--- src/rtl/tlp_tx_arbiter_pkg.sv ---
// Flag-word format of the XGMII-RX FIFO (shared with the XGMII receive engine)
// and arbiter state encodings.
package tlp_tx_arbiter_pkg;

  localparam int FLAG_START    = 0;
  localparam int FLAG_END      = 1;
  localparam int FLAG_LO_VALID = 2;
  localparam int FLAG_HI_VALID = 3;

  localparam logic [3:0] FLAG_FILLER = 4'b0000;

  typedef enum logic [1:0] {
    ST_IDLE     = 2'd0,
    ST_GNT_FIFO = 2'd1,
    ST_GNT_REQ  = 2'd2
  } arb_state_e;

  typedef enum logic {
    SRC_FIFO = 1'b0,
    SRC_REQ  = 1'b1
  } arb_src_e;

  function automatic logic [7:0] flags_to_keep(input logic [3:0] flags);
    return {{4{flags[FLAG_HI_VALID]}}, {4{flags[FLAG_LO_VALID]}}};
  endfunction

endpackage

--- src/rtl/tlp_tx_arbiter_slot.sv ---
// Single-entry AXI-stream output register; free when empty or draining this cycle.
module tlp_axis_slot (
  input  logic        clk_i,
  input  logic        rst_i,
  input  logic        load_i,
  input  logic [63:0] data_i,
  input  logic [7:0]  keep_i,
  input  logic        last_i,
  input  logic        tready_i,
  output logic        free_o,
  output logic        tvalid_o,
  output logic [63:0] tdata_o,
  output logic [7:0]  tkeep_o,
  output logic        tlast_o
);

  logic        tvalid_q;
  logic [63:0] tdata_q;
  logic [7:0]  tkeep_q;
  logic        tlast_q;

  assign free_o = !tvalid_q || tready_i;

  always_ff @(posedge clk_i) begin
    if (rst_i) begin
      tvalid_q <= 1'b0;
      tdata_q  <= '0;
      tkeep_q  <= '0;
      tlast_q  <= 1'b0;
    end else if (load_i) begin
      tvalid_q <= 1'b1;
      tdata_q  <= data_i;
      tkeep_q  <= keep_i;
      tlast_q  <= last_i;
    end else if (tready_i) begin
      tvalid_q <= 1'b0;
    end
  end

  assign tvalid_o = tvalid_q;
  assign tdata_o  = tdata_q;
  assign tkeep_o  = tkeep_q;
  assign tlast_o  = tlast_q;

endmodule

--- src/rtl/tlp_tx_arbiter.sv ---
// Per-TLP arbiter between the XGMII-RX FIFO and the local requester onto the PCIe TX stream.
// Statistics outputs are live only when TLP_ARB_STATS_EN is defined.
//
// state       | meaning
// ST_IDLE     | no TLP owns the output; drop filler/orphan words, pick a source
// ST_GNT_FIFO | FIFO TLP in flight; H holds the word not yet emitted
// ST_GNT_REQ  | requester TLP in flight; beats copied straight to the slot
module tlp_tx_arbiter
  import tlp_tx_arbiter_pkg::*;
#(
  parameter int PRIO_FIFO = 0,
  parameter int CNT_W     = 16
) (
  input  logic             clk,
  input  logic             sys_rst,
  input  logic [71:0]      fifo_dout,
  input  logic             fifo_empty,
  output logic             fifo_rd_en,
  input  logic [63:0]      req_tdata,
  input  logic [7:0]       req_tkeep,
  input  logic             req_tlast,
  input  logic             req_tvalid,
  output logic             req_tready,
  output logic [63:0]      s_axis_tx_tdata,
  output logic [7:0]       s_axis_tx_tkeep,
  output logic             s_axis_tx_tlast,
  output logic             s_axis_tx_tvalid,
  input  logic             s_axis_tx_tready,
  output logic             err_trunc,
  output logic             err_orphan,
  output logic [CNT_W-1:0] fifo_pktcount,
  output logic [CNT_W-1:0] req_pktcount
);

  arb_state_e  state_q, state_d;
  arb_src_e    last_grant_q, last_grant_d;
  logic [63:0] h_data_q;
  logic [7:0]  h_keep_q;
  logic        h_last_q;

  logic        slot_free;
  logic        ld, ld_last, h_load;
  logic [63:0] ld_data;
  logic [7:0]  ld_keep;
  logic        fifo_inc, req_inc, trunc_ev, orphan_ev;

  logic [3:0]  w_flags;
  logic        w_fill, w_start, w_end, fifo_cand, pick_fifo;
  logic [7:0]  w_keep;

  assign w_flags   = fifo_dout[67:64];
  assign w_fill    = (w_flags == FLAG_FILLER);
  assign w_start   = w_flags[FLAG_START];
  assign w_end     = w_flags[FLAG_END];
  assign w_keep    = flags_to_keep(w_flags);
  assign fifo_cand = !fifo_empty && w_start;
  assign pick_fifo = fifo_cand &&
                     (PRIO_FIFO != 0 || !req_tvalid || last_grant_q == SRC_REQ);

  always_comb begin
    state_d      = state_q;
    last_grant_d = last_grant_q;
    fifo_rd_en   = 1'b0;
    req_tready   = 1'b0;
    ld           = 1'b0;
    ld_data      = h_data_q;
    ld_keep      = h_keep_q;
    ld_last      = 1'b0;
    h_load       = 1'b0;
    fifo_inc     = 1'b0;
    req_inc      = 1'b0;
    trunc_ev     = 1'b0;
    orphan_ev    = 1'b0;
    if (!sys_rst && slot_free) begin
      unique case (state_q)
        ST_IDLE: begin
          if (!fifo_empty && !w_start) begin
            fifo_rd_en = 1'b1;
            orphan_ev  = !w_fill;
          end
          if (pick_fifo) begin
            fifo_rd_en   = 1'b1;
            last_grant_d = SRC_FIFO;
            if (w_end) begin
              ld       = 1'b1;
              ld_data  = fifo_dout[63:0];
              ld_keep  = w_keep;
              ld_last  = 1'b1;
              fifo_inc = 1'b1;
            end else begin
              h_load  = 1'b1;
              state_d = ST_GNT_FIFO;
            end
          end else if (req_tvalid) begin
            req_tready   = 1'b1;
            ld           = 1'b1;
            ld_data      = req_tdata;
            ld_keep      = req_tkeep;
            ld_last      = req_tlast;
            last_grant_d = SRC_REQ;
            if (req_tlast) req_inc = 1'b1;
            else           state_d = ST_GNT_REQ;
          end
        end
        ST_GNT_REQ: begin
          req_tready = 1'b1;
          if (req_tvalid) begin
            ld      = 1'b1;
            ld_data = req_tdata;
            ld_keep = req_tkeep;
            ld_last = req_tlast;
            if (req_tlast) begin
              req_inc = 1'b1;
              state_d = ST_IDLE;
            end
          end
        end
        ST_GNT_FIFO: begin
          // H holds the end word: flush it before touching the FIFO again
          if (h_last_q) begin
            ld       = 1'b1;
            ld_last  = 1'b1;
            fifo_inc = 1'b1;
            state_d  = ST_IDLE;
          end else if (!fifo_empty) begin
            if (w_fill || w_start) begin
              fifo_rd_en = w_fill;
              ld         = 1'b1;
              ld_last    = 1'b1;
              trunc_ev   = 1'b1;
              fifo_inc   = 1'b1;
              state_d    = ST_IDLE;
            end else begin
              fifo_rd_en = 1'b1;
              ld         = 1'b1;
              h_load     = 1'b1;
            end
          end
        end
        default: state_d = ST_IDLE;
      endcase
    end
  end

  always_ff @(posedge clk) begin
    if (sys_rst) begin
      state_q      <= ST_IDLE;
      last_grant_q <= SRC_REQ;
      h_data_q     <= '0;
      h_keep_q     <= '0;
      h_last_q     <= 1'b0;
    end else begin
      state_q      <= state_d;
      last_grant_q <= last_grant_d;
      if (h_load) begin
        h_data_q <= fifo_dout[63:0];
        h_keep_q <= w_keep;
        h_last_q <= w_end;
      end else if (ld && ld_last) begin
        h_last_q <= 1'b0;
      end
    end
  end

  tlp_axis_slot u_slot (
    .clk_i    (clk),
    .rst_i    (sys_rst),
    .load_i   (ld),
    .data_i   (ld_data),
    .keep_i   (ld_keep),
    .last_i   (ld_last),
    .tready_i (s_axis_tx_tready),
    .free_o   (slot_free),
    .tvalid_o (s_axis_tx_tvalid),
    .tdata_o  (s_axis_tx_tdata),
    .tkeep_o  (s_axis_tx_tkeep),
    .tlast_o  (s_axis_tx_tlast)
  );

`ifdef TLP_ARB_STATS_EN
  logic [CNT_W-1:0] fifo_cnt_q, req_cnt_q;
  logic             trunc_q, orphan_q;
  logic             unused_flag_hi;

  always_ff @(posedge clk) begin
    if (sys_rst) begin
      fifo_cnt_q <= '0;
      req_cnt_q  <= '0;
      trunc_q    <= 1'b0;
      orphan_q   <= 1'b0;
    end else begin
      if (fifo_inc) fifo_cnt_q <= fifo_cnt_q + CNT_W'(1);
      if (req_inc)  req_cnt_q  <= req_cnt_q + CNT_W'(1);
      trunc_q  <= trunc_ev;
      orphan_q <= orphan_ev;
    end
  end

  assign fifo_pktcount  = fifo_cnt_q;
  assign req_pktcount   = req_cnt_q;
  assign err_trunc      = trunc_q;
  assign err_orphan     = orphan_q;
  assign unused_flag_hi = ^fifo_dout[71:68];
`else
  logic unused_stats;

  assign fifo_pktcount = '0;
  assign req_pktcount  = '0;
  assign err_trunc     = 1'b0;
  assign err_orphan    = 1'b0;
  assign unused_stats  = ^{fifo_inc, req_inc, trunc_ev, orphan_ev, fifo_dout[71:68]};
`endif

endmodule

--- config.mk ---
export PLATFORM = asap7
export DESIGN_NAME = tlp_tx_arbiter
export DESIGN_NICKNAME = d
export VERILOG_FILES = /design/src/rtl/tlp_tx_arbiter_pkg.sv /design/src/rtl/tlp_tx_arbiter_slot.sv /design/src/rtl/tlp_tx_arbiter.sv
export SDC_FILE = /design/constraint.sdc
export NUM_CORES = 1
export LEC_CHECK = 0
export ABC_CLOCK_PERIOD_IN_PS = 380
export BUFFER_PORTS_ARGS = -buffer_cell BUFx2_ASAP7_75t_R
export CORE_MARGIN = 1.2
export CORE_UTILIZATION = 54
export CORNER = TC
export CTS_CLUSTER_DIAMETER = 40
export DETAILED_ROUTE_END_ITERATION = 16
export PLACE_DENSITY = 0.87
export RECOVER_POWER = 100
export REMOVE_ABC_BUFFERS = 1
export SLEW_MARGIN = 30
export SYNTH_ARGS = -nofsm -noshare
export SYNTH_HDL_FRONTEND = slang
export SYNTH_SLANG_ARGS = --single-unit
--- constraint.sdc ---
# times in ps, capacitances in fF
create_clock -name clk -period 380 [get_ports clk]
set_input_delay 19 -clock clk [delete_from_list [all_inputs] [get_ports clk]]
set_output_delay 19 -clock clk [all_outputs]
set_load 2 [all_outputs]
==> metrics.md, run 1 <==
| Metric | Value |
|---|---|
| Clock sink count | `~140` |
| Worst Hold Class | `input pin to flip-flop` |
| # rows | `53` |
| Synth top cells by count | `DFFHQNx1, BUFx2, INVx1` |
| Setup slack, reg-to-reg | `11 ps` |
| # diodes | `0` |
| WL final | `between 3000 and 4000 um` |
| Grt M4 use | `about 4.6%` |
| Post-synthesis sequential element count | `around 140` |
| Mapped Cells | `slightly above 800` |
| RD Place Congestion | `about 0.55` |
| DRC violations left | `0` |
| Vias per Instance | `roughly 7.6` |
| Drt initial violations | `249` |
| Ys Warns | `1` |
| Die Span Y | `~17 um` |
| Register area share after synthesis | `between 30 and 40%` |
| I/O Buffers | `approximately 220` |
| Hold path cells | `4` |
| Pre-CTS setup slack | `33.03 ps` |
| Peak supply drop | `0.003649 V` |
| R2R cell count | `7` |
| Delay-heaviest family, CP | `buffers and inverters` |
| Top FF cell, synth | `DFFHQNx1` |
| Core Area | `between 200 and 250 um2` |
| Die area | `293.4 um2` |
| Worst-margin pin slew | `between 150 and 200 ps` |
| Slowest stage delay, CP | `79 ps` |
| DP HPWL | `about 1800 um` |
| Final Hold Viols | `0` |
| Power per cell area | `9229 nW/um2` |
| WP data required | `between 400 and 500 ps` |
| Critical Path AT | `roughly 450 ps` |
| Antenna-violating nets left | `0` |
| Maxcap violations | `0` |
| Headroom to the max-slew limit | `between 30% and 40%` |
| I/O pins | `260` |
| RR Endpoint | `h_last_q$_SDFFE_PP0P_` |
| Post-CTS setup buffers | `0` |
| Buf/Inv on CP | `2` |
| Total track usage | `12.65%` |
| First-pass DRT Iterations | `4` |
| Mean post-synth cell area | `~0.14 um2` |
| Final setup margin | `approximately 11 ps` |
| Fmax | `between 2 and 3 GHz` |
| Layout Cells excl Fill | `about 1500` |
| Synth top area cells | `DFFHQNx1, OA31x2, OAI22x1` |
| Wire per inst | `~2.4 um` |
| Synthesized area | `about 120 um2` |
| Die width | `17.13 um` |
| Largest net degree at the start of global routing | `72` |
| Post-synth ARST share | `0%` |
| CTS tree | `built` |
| H-tree levels | `4` |
| Via count | `between 10000 and 15000` |
| Synth area leader | `DFFHQNx1` |
| Yosys top cell area share | `between 30% and 40%` |
| # setup viols final | `0` |
| GRT busiest layer | `M2` |
| Crit path launch type | `flip-flop` |
| Status | `completed` |
| Critical Path End Type | `flip-flop` |
| Reg clk slew, reported paths | `17 ps` |
| Min Tclk post-route | `369.5 ps` |
| Critical path depth | `7` |
| Fin nets | `approximately 1500` |
| Reg2reg start | `state_q[1]$_SDFFE_PP0P_` |
| Bufs on Longest Clock Path | `2` |
| Crit-path cells | `AND2x2, AND5x1, BUFx3, OA211x2, AO21x1, OAI22x1, BUFx2` |
| Final Max Slew Viols | `0` |
| WHS Endpoint | `u_slot.tdata_o[57]$_SDFFE_PP0P_` |
| Synth cell types | `32` |
| Worst-skew pair later-pin latency | `roughly 84 ps` |
| Share of layout cells above drive strength 1 | `57.45%` |
| Grt M3 use | `around a quarter` |
| Congestion Overflow GR | `0` |
| Vias in the first global route | `about 9800` |
| RSZ-0062 raised after global routing | `no` |
| CTS Buf Count | `17` |
| Hold Path Origin | `req_tdata[57]` |
| Crit-path max FO | `67` |
| CTS root buf | `BUFx4` |
| Leakage | `between 100 and 150 nW` |
| Initial Utilization | `55.94%` |
| Global Route M2 Usage | `a little over a quarter` |
| Most common cell in the netlist | `DFFHQNx1` |
| Fin crit share | `97.23%` |
| CP max-delay cell | `BUFx3` |
| Global-route wire length before repair | `between 4000 and 5000 um` |
| Dpl cells | `1078` |
| Setup CP Type | `flip-flop to flip-flop` |
| Skew final | `between 5 and 6 ps` |
| Syn-to-layout area delta | `39.03%` |
[cell type report]
cell class | count | area (um2)
clock buffer | 22 | 4.593
tap | 106 | 3.091
tie | 34 | 1.487
clock inverter | 10 | 1.648
multi-input combinational | 471 | 61.79
inverter | 85 | 3.718
fill | 757 | 46.54
sequential | 144 | 42.01
timing repair buffer | 590 | 44.54
[cell families (layout without fill, tap and decap cells)]
family | Yosys count | after routing | synth area share (%)
AO/OA/AOI/OAI | 427 | 427 | 49.18
AND/OR/NAND/NOR | 44 | 44 | 3.759
other | 1 | 34 | 0.03734
buffers and inverters | 208 | 707 | 11.18
flip-flops | 144 | 144 | 35.84
[flip-flops by register name, summed over array words and instances, names as in the netlist]
signal and cells:
h_last_q 1, state_q 2, u_slot.tkeep_o 8, u_slot.tlast_o 1, u_slot.tdata_o 64, last_grant_q 1, u_slot.tvalid_o 1, h_keep_q 2
h_data_q 64
[worst max-delay path by stage]
stage	startpoint	end	slack [ps]
6_report	state_q[1]$_SDFFE_PP0P_	h_last_q$_SDFFE_PP0P_	11
5_1_grt	state_q[1]$_SDFFE_PP0P_	h_last_q$_SDFFE_PP0P_	4
4_1_cts	state_q[0]$_SDFFE_PP0P_	u_slot.tkeep_o[2]$_SDFFE_PP0P_	21
3_5_place_dp	state_q[0]$_SDFFE_PP0P_	u_slot.tdata_o[60]$_SDFFE_PP0P_	33
3_3_place_gp	state_q[0]$_SDFFE_PP0P_	u_slot.tdata_o[60]$_SDFFE_PP0P_	35
2_1_floorplan	state_q[1]$_SDFFE_PP0P_	u_slot.tdata_o[0]$_SDFFE_PP0P_	-706
[stage by stage]
stage	hold WS (ps)	utilization (%)	setup TNS, ps	cell area, um2	power (mW)
6_report	4.420	77.78	0	162.9	1.503
2_1_floorplan	13.71	-	-75707	109.2	0.8826
3_3_place_gp	47.29	62.50	0	130.9	0.9626
4_1_cts	-20.60	73.24	0	153.4	1.465
3_5_place_dp	47.47	62.50	0	130.9	0.9672
5_1_grt	0.3642	77.78	0	162.9	1.536
[timing repair]
item	CTS	global route
gates resized for setup	0	1
endpoints found under the setup margin	0	7
endpoints found under the hold margin	142	68
hold buffers	223	128
[worst min-delay path: cells and delay by family]
family / cells / cell delay (ps)
buffers and inverters: 2 / 34
AO/OA/AOI/OAI: 2 / 48
[placed cells by master, fill, tap and decap left out, types with 4 or more instances in the layout]
cell type / instances
OR3x1: 5
OAI21x1: 64
INVx1: 85
BUFx6f: 13
OAI22x1: 69
TIELOx1: 34
NOR2x1: 5
BUFx10: 17
AO32x1: 67
AO221x1: 4
OA21x2: 75
AO21x1: 7
BUFx2: 571
AND3x1: 11
AO222x2: 4
AND2x2: 7
AOI21x1: 65
OA31x2: 65
DFFHQNx1: 143
[power breakdown]
group,switching (mW),internal [mW]
logic,0.223,0.228
registers,0.0468,0.537
clock network,0.201,0.266
total,0.471,1.03
[routing by layer]
layer / vias up / part of all wire (%) / wire length [um]
M1: 4039 / - / -
M2: 5812 / 31 / 1093
M3: 1077 / 51 / 1821
M4: 182 / 13 / 469
M5: 0 / 4.6 / 165
M6: 0 / 0 / 0
M7: - / 0 / 0
(Power assumes the default switching activity.)
==> inputs of run 2 (changes only) <==
==> constraint.sdc (replaced) <==
# times in ps, capacitances in fF
create_clock -name clk -period 380 [get_ports clk]
set_input_delay 114 -clock clk [delete_from_list [all_inputs] [get_ports clk]]
set_output_delay 114 -clock clk [all_outputs]
set_load 2 [all_outputs]
==> run 2 against run 1 <==
The flow now finishes with violations (negative setup slack). Sequential share of layout area up 4.2 points. Register-to-register slack worse by 13 ps. Worst setup slack worse by 18 ps. Critical path depth down 2. Clock-buffer cell count up 5. Total power down 4.7%. Core utilization down 11 points. Sequential cell count unchanged. Clock skew down 0.12 ps. Critical path type is now flip-flop to output pin. Critical endpoint is now fifo_rd_en. Largest cell class unchanged.
==> metrics.md, run 2 (same netlist as run 1, synthesis figures left out) <==
| Metric | Value |
|---|---|
| Min Tclk post-route | `387.8 ps` |
| R2R cell count | `8` |
| Critical Path End Type | `output pin` |
| Slowest stage delay, CP | `between 50 and 60 ps` |
| Reg clk slew, reported paths | `~17 ps` |
| Fin crit share | `102.1%` |
| Die area | `293.4 um2` |
| Syn-to-layout area delta | `19.61%` |
| Status | `complete, but fails checks` |
| Critical Path AT | `between 200 and 300 ps` |
| Vias per Instance | `8.021` |
| Final Max Slew Viols | `0` |
| Bufs on Longest Clock Path | `2` |
| Worst Hold Class | `input pin to flip-flop` |
| Buf/Inv on CP | `1` |
| Congestion Overflow GR | `0` |
| Global-route wire length before repair | `around 4500 um` |
| Leakage | `119.4 nW` |
| Via count | `a little over 9000` |
| Worst-skew pair later-pin latency | `~84 ps` |
| Dpl cells | `1105` |
| Largest net degree at the start of global routing | `between 60 and 70` |
| Peak supply drop | `between 0.003 and 0.004 V` |
| Setup crit end | `fifo_rd_en` |
| CTS tree | `built` |
| Power per cell area | `~10000 nW/um2` |
| Headroom to the max-slew limit | `a little over a third` |
| Setup slack, reg-to-reg | `-2 ps` |
| Crit path from | `last_grant_q$_SDFFE_PP1P_` |
| Worst-margin pin slew | `between 200 and 250 ps` |
| Core Area | `roughly 210 um2` |
| Pwr Total | `~1.4 mW` |
| RSZ-0062 raised after global routing | `yes` |
| Crit-path cells | `NAND2x1, AND4x1, AO21x1, AND3x1, BUFx3` |
| Crit path launch type | `flip-flop` |
| Setup CP Type | `flip-flop to output pin` |
| I/O Buffers | `about 220` |
| H-tree levels | `4` |
| Crit-path max FO | `4` |
| DP HPWL | `1986 um` |
| Skew final | `between 5 and 6 ps` |
| RR Endpoint | `u_slot.tkeep_o[3]$_SDFFE_PP0P_` |
| WL final | `between 2000 and 3000 um` |
| Net load switching power | `between 400 and 500 uW` |
| Hold path cells | `2` |
| CP max-delay cell | `DFFHQNx1` |
| I/O pins | `260` |
| Die width | `17.13 um` |
| DRC violations left | `0` |
| Die Span Y | `approximately 17 um` |
| Part of the power in registers | `40.6%` |
| Share of layout cells above drive strength 1 | `between 40% and 50%` |
| Delay-heaviest family, CP | `simple AND/OR/NAND/NOR gates` |
| # setup viols final | `5` |
| Fmax | `~2.6 GHz` |
| Antenna-violating nets left | `0` |
| Total track usage | `between 10 and 15%` |
| Maxcap violations | `0` |
| Layout Cells excl Fill | `1146` |
| # rows | `between 50 and 60` |
| Internal power | `between 1 and 1.5 mW` |
| Hold buffers post-CTS | `0` |
| Initial Utilization | `between 50 and 60%` |
| Vias in the first global route | `~8800` |
| Failing checks | `negative setup slack` |
| WP data required | `266 ps` |
| # diodes | `0` |
| Critical path depth | `5` |
| Fin nets | `~1200` |
| Switch share | `between 20% and 30%` |
| Drt initial violations | `between 200 and 300` |
| CTS Buf Count | `17` |
| CTS root buf | `BUFx4` |
| RD Place Congestion | `0.5532` |
| Clock sink count | `144` |
| Wire per inst | `approximately 2.5 um` |
| Combinational power share | `a little over a quarter` |
| Reg2reg start | `state_q[0]$_SDFFE_PP0P_` |
| Commonest cells after routing, fill and taps aside | `BUFx2, DFFHQNx1, INVx1` |
| Final Hold Viols | `0` |
| Clock network fraction of total power | `32.5%` |
| Final setup margin | `-7.834 ps` |
| Most common cell after layout, fill and taps aside | `BUFx2` |
| First-pass DRT Iterations | `4` |
| Worst hold slack | `54.54 ps` |
==> run 2: how the worst min path moves through the flow <==
| stage | startpoint | slack (ps) | endpoint |
|---|---|---|---|
| 2_1_floorplan | u_slot.tkeep_o[4]$_SDFFE_PP0P_ | 64 | u_slot.tkeep_o[4]$_SDFFE_PP0P_ |
| 3_3_place_gp | h_data_q[0]$_SDFFE_PP0P_ | 67 | h_data_q[0]$_SDFFE_PP0P_ |
| 3_5_place_dp | h_data_q[24]$_SDFFE_PP0P_ | 68 | h_data_q[24]$_SDFFE_PP0P_ |
| 4_1_cts | fifo_dout[6] | 52 | h_data_q[6]$_SDFFE_PP0P_ |
| 5_1_grt | fifo_dout[37] | 48 | h_data_q[37]$_SDFFE_PP0P_ |
| 6_report | fifo_dout[51] | 55 | h_data_q[51]$_SDFFE_PP0P_ |
==> run 2: power by group through the flow <==
stage | Clock (mW) | Sequential [mW] | Combinational [mW]
6_report | 0.466 | 0.582 | 0.385
5_1_grt | 0.484 | 0.584 | 0.403
4_1_cts | 0.467 | 0.582 | 0.390
3_5_place_dp | 0 | 0.597 | 0.384
3_3_place_gp | 0 | 0.595 | 0.380
2_1_floorplan | 0 | 0.592 | 0.291
==> run 2: final cells by class <==
cell class	instances	area, um2
multi-input cells	471	62.02
clock buffers	27	5.220
fillers	1015	69.28
repair buffers	274	22.15
well taps	106	3.091
tie cells	34	1.487
inverters	85	3.732
flip-flops and latches	144	42.02
clock inverters	5	0.4082
==> run 2: repair_timing <==
item	4_1_cts	5_1_grt
endpoints found under the setup margin	2	2
cloned	0	0
resized for setup	3	4
pin swaps	4	0
setup buffers	8	1
==> run 2: layer usage <==
metal	GRT usage, %	routed length [um]
M2	25.82	990
M3	21.91	1290
M4	4.484	393
M5	4.253	155
M6	0	0
M7	0	0
==> run 2: per-stage QoR <==
step	TNS (ps)	cell area, um2	util, %	worst slack, ps
final	-15.98	140.1	66.92	-7.834
after detailed placement	0	134.9	64.41	2.519
after floorplan	-80824	109.2	-	-738.0
after CTS	-8.189	141.3	67.45	-8.189
after global placement	0	134.9	64.41	5.768
after global routing	-153.5	140.1	66.92	-17.59
==> run 2: worst register-to-register path: cells and delay by family, from the launching register on <==
kind / cells / stage delay (ps)
simple gates: 1 / 49
buf+inv: 4 / 142
flops: 1 / 61
compound gates: 3 / 124
==> inputs of run 3 (changes only) <==
--- a/config.mk
+++ b/config.mk
@@ -5,10 +5,11 @@
 export SDC_FILE = /design/constraint.sdc
 export NUM_CORES = 1
 export LEC_CHECK = 0
+export ABC_AREA = 1
 export ABC_CLOCK_PERIOD_IN_PS = 380
 export BUFFER_PORTS_ARGS = -buffer_cell BUFx2_ASAP7_75t_R
 export CORE_MARGIN = 1.2
-export CORE_UTILIZATION = 54
+export CORE_UTILIZATION = 56
 export CORNER = TC
 export CTS_CLUSTER_DIAMETER = 40
 export DETAILED_ROUTE_END_ITERATION = 16
==> run 3 against run 2 <==
The run still ends with negative setup slack unresolved. Worst setup slack gained 2.3 ps. Non-clock buffer count grew 15. Die area grew 22%. Cell count grew 50%. Total power grew 6.8%. Via count grew 27%.
==> metrics.md, run 3 <==
| Metric | Value |
|---|---|
| Status | `complete, but fails checks` |
| Failing checks | `negative setup slack` |
| Via count | `roughly 12000` |
| RD Place Congestion | `between 0.5 and 0.6` |
| Grt M4 use | `between 3 and 4%` |
| Die area | `~360 um2` |
| Clock sink count | `between 100 and 150` |
| Most common cell in the netlist | `NOR2x1` |
| Most common cell after layout, fill and taps aside | `NOR2x1` |
| DRC violations left | `0` |
| I/O Buffers | `221` |
| First-pass DRT Iterations | `4` |
| Switch share | `33.72%` |
| Main combinational cell family by area after synthesis | `simple AND/OR/NAND/NOR gates` |
| Peak supply drop | `around 0.0046 V` |
| CTS tree | `built` |
| Fmax | `between 2 and 3 GHz` |
| Combinational power share | `a little under a third` |
| Congestion Overflow GR | `0` |
| Synth top area cells | `DFFHQNx1, NOR2x1, AOI21x1` |
| Syn-to-layout area delta | `16.88%` |
| Fin area | `between 150 and 200 um2` |
| Fin crit share | `101.5%` |
| Commonest cells after routing, fill and taps aside | `NOR2x1, BUFx2, NAND2x1` |
| Crit-path max FO | `4` |
| Synthesized area | `about 150 um2` |
| Simple-gate portion of the synthesized area | `34.09%` |
| Final Hold Viols | `0` |
| Synth top cells by count | `NOR2x1, NAND2x1, AO21x1` |
| Routed length on M2 | `between 1000 and 1500 um` |
| Antenna-violating nets left | `0` |
| Global-route wire length before repair | `approximately 5400 um` |
| Net load switching power | `515.9 uW` |
| Synth area leader | `DFFHQNx1` |
| Maxcap violations | `0` |
| Core Area | `roughly 270 um2` |
| Post-synthesis adder-cell area fraction | `0%` |
| RSZ-0062 raised after global routing | `yes` |
| Vias per Instance | `just under 7` |
| Register area share after synthesis | `between 20 and 30%` |
| Ys Warns | `1` |
| Worst-margin pin slew | `208.0 ps` |
| Worst-skew pair later-pin latency | `between 80 and 90 ps` |
| I/O pins | `260` |
| Die Span Y | `18.91 um` |
| Wire per inst | `1.941 um` |
| GRT busiest layer | `M2` |
| Post-synthesis sequential element count | `about 140` |
| DP HPWL | `roughly 2500 um` |
| Min Tclk post-route | `around 390 ps` |
| Xor and xnor area share after synthesis | `0%` |
| # setup viols final | `2` |
| Fillers | `about 1400` |
| Bufs on Longest Clock Path | `2` |
| Critical Path End Type | `output pin` |
| Top FF cell, synth | `DFFHQNx1` |
| Vias in the first global route | `roughly 11000` |
| Fin nets | `around 1700` |
| Critical Path AT | `~270 ps` |
| Worst Hold Class | `input pin to flip-flop` |
| Initial Utilization | `between 50% and 60%` |
| Drt initial violations | `192` |
| Leakage | `~160 nW` |
| Part of the power in registers | `roughly 37%` |
| Headroom to the max-slew limit | `34.99%` |
| Skew final | `around 5.6 ps` |
| CTS Buf Count | `17` |
| Global Route M2 Usage | `25.51%` |
| CTS root buf | `BUFx4` |
| Yosys top cell area share | `approximately 28%` |
| Layout Cells excl Fill | `between 1500 and 2000` |
| Die width | `18.91 um` |
| Total negative slack | `-7.918 ps` |
| Post-synth ARST share | `0%` |
| # rows | `60` |
| Compound-cell area share of the yosys netlist | `between 20% and 30%` |
| Internal power | `between 1 and 1.5 mW` |
| Crit path launch type | `flip-flop` |
| Synth cell types | `26` |
| M3 WL | `1615 um` |
| Dpl cells | `~1700` |
| WL M4 | `~380 um` |
| Mapped Cells | `1383` |
| WL final | `roughly 3300 um` |
| H-tree levels | `4` |
| Grt M3 use | `23.00%` |
| Area after DPL | `roughly 170 um2` |
| Power per cell area | `between 8000 and 9000 nW/um2` |
| # diodes | `0` |
| Share of layout cells above drive strength 1 | `around 28%` |
| Mean post-synth cell area | `roughly 0.11 um2` |
| Clock network fraction of total power | `about a third` |
| Pwr Total | `1.530 mW` |
| Setup CP Type | `flip-flop to output pin` |
| Reg clk slew, reported paths | `approximately 19 ps` |
| Final Max Slew Viols | `0` |
| Largest net degree at the start of global routing | `102` |
| WP data required | `between 200 and 300 ps` |
| Final setup margin | `-5.553 ps` |
| Total track usage | `a little under an eighth` |
run 3: final timing paths:
check                       startpoint                         endpoint  slack, ps  depth (start not counted)
max            state_q[1]$_SDFFE_PP0P_                       fifo_rd_en         -6                          6
min                      fifo_dout[42]        h_data_q[42]$_SDFFE_PP0P_         50                          2
min reg2reg  h_data_q[23]$_SDFFE_PP0P_  u_slot.tdata_o[23]$_SDFFE_PP0P_         58                          3
max reg2reg    state_q[1]$_SDFFE_PP0P_  u_slot.tdata_o[10]$_SDFFE_PP0P_         66                         10
run 3: final cells by class:
| type | instances | area (um2) | share of cell area (%) |
|---|---|---|---|
| clock buffer | 23 | 5.074 | 2.845 |
| clock inverter | 9 | 1.575 | 0.8829 |
| inverter | 112 | 5.001 | 2.804 |
| multi-input combinational | 992 | 95.28 | 53.43 |
| sequential | 144 | 41.99 | 23.54 |
| tap | 120 | 3.499 | 1.962 |
| tie | 34 | 1.487 | 0.8339 |
| timing repair buffer | 289 | 24.44 | 13.70 |
run 3: kinds of logic after synthesis:
kind of cell	count (synthesis)
buffers and inverters	246
AOI/OAI and AO/OA	413
DFF	144
other	1
and+or+nand+nor	579
run 3: power by group through the flow:
stage	Combinational, mW	Clock, mW	Sequential (mW)
floorplan	0.331	0	0.575
global placement	0.452	0	0.578
detailed placement	0.457	0	0.579
CTS	0.462	0.504	0.564
global route	0.489	0.517	0.566
finish	0.464	0.503	0.564
run 3: routing by layer:
metal  vias to the layer above  part of all wire, %
M1                        4728                    -
M2                        6130                   36
M3                         707                   48
M4                         134                   11
M5                           0                  3.9
M6                           0                    0
M7                           -                    0
run 3: critical path, stage by stage, from the launching register on:
cell and delay [ps]:
DFFHQNx1 66, AND2x4 30, INVx4 9, NOR2x2 12, AO21x1 17, AND4x1 31
BUFx3 22
run 3: metrics by stage:
stage / setup WS (ps) / utilization, % / hold WS, ps
floorplan: -770.1 / - / 54.54
global placement: -14.49 / 63.90 / 56.12
detailed placement: -16.27 / 63.90 / 57.09
CTS: -5.858 / 66.69 / 48.43
global route: -15.07 / 67.06 / 45.45
finish: -5.553 / 67.06 / 49.89
run 3: timing repair:
action,CTS,global route
hold buffers,0,0
gates resized for setup,10,0
setup endpoints to repair,2,2
pin swaps,2,0
endpoints found under the hold margin,0,0
setup buffers,6,4
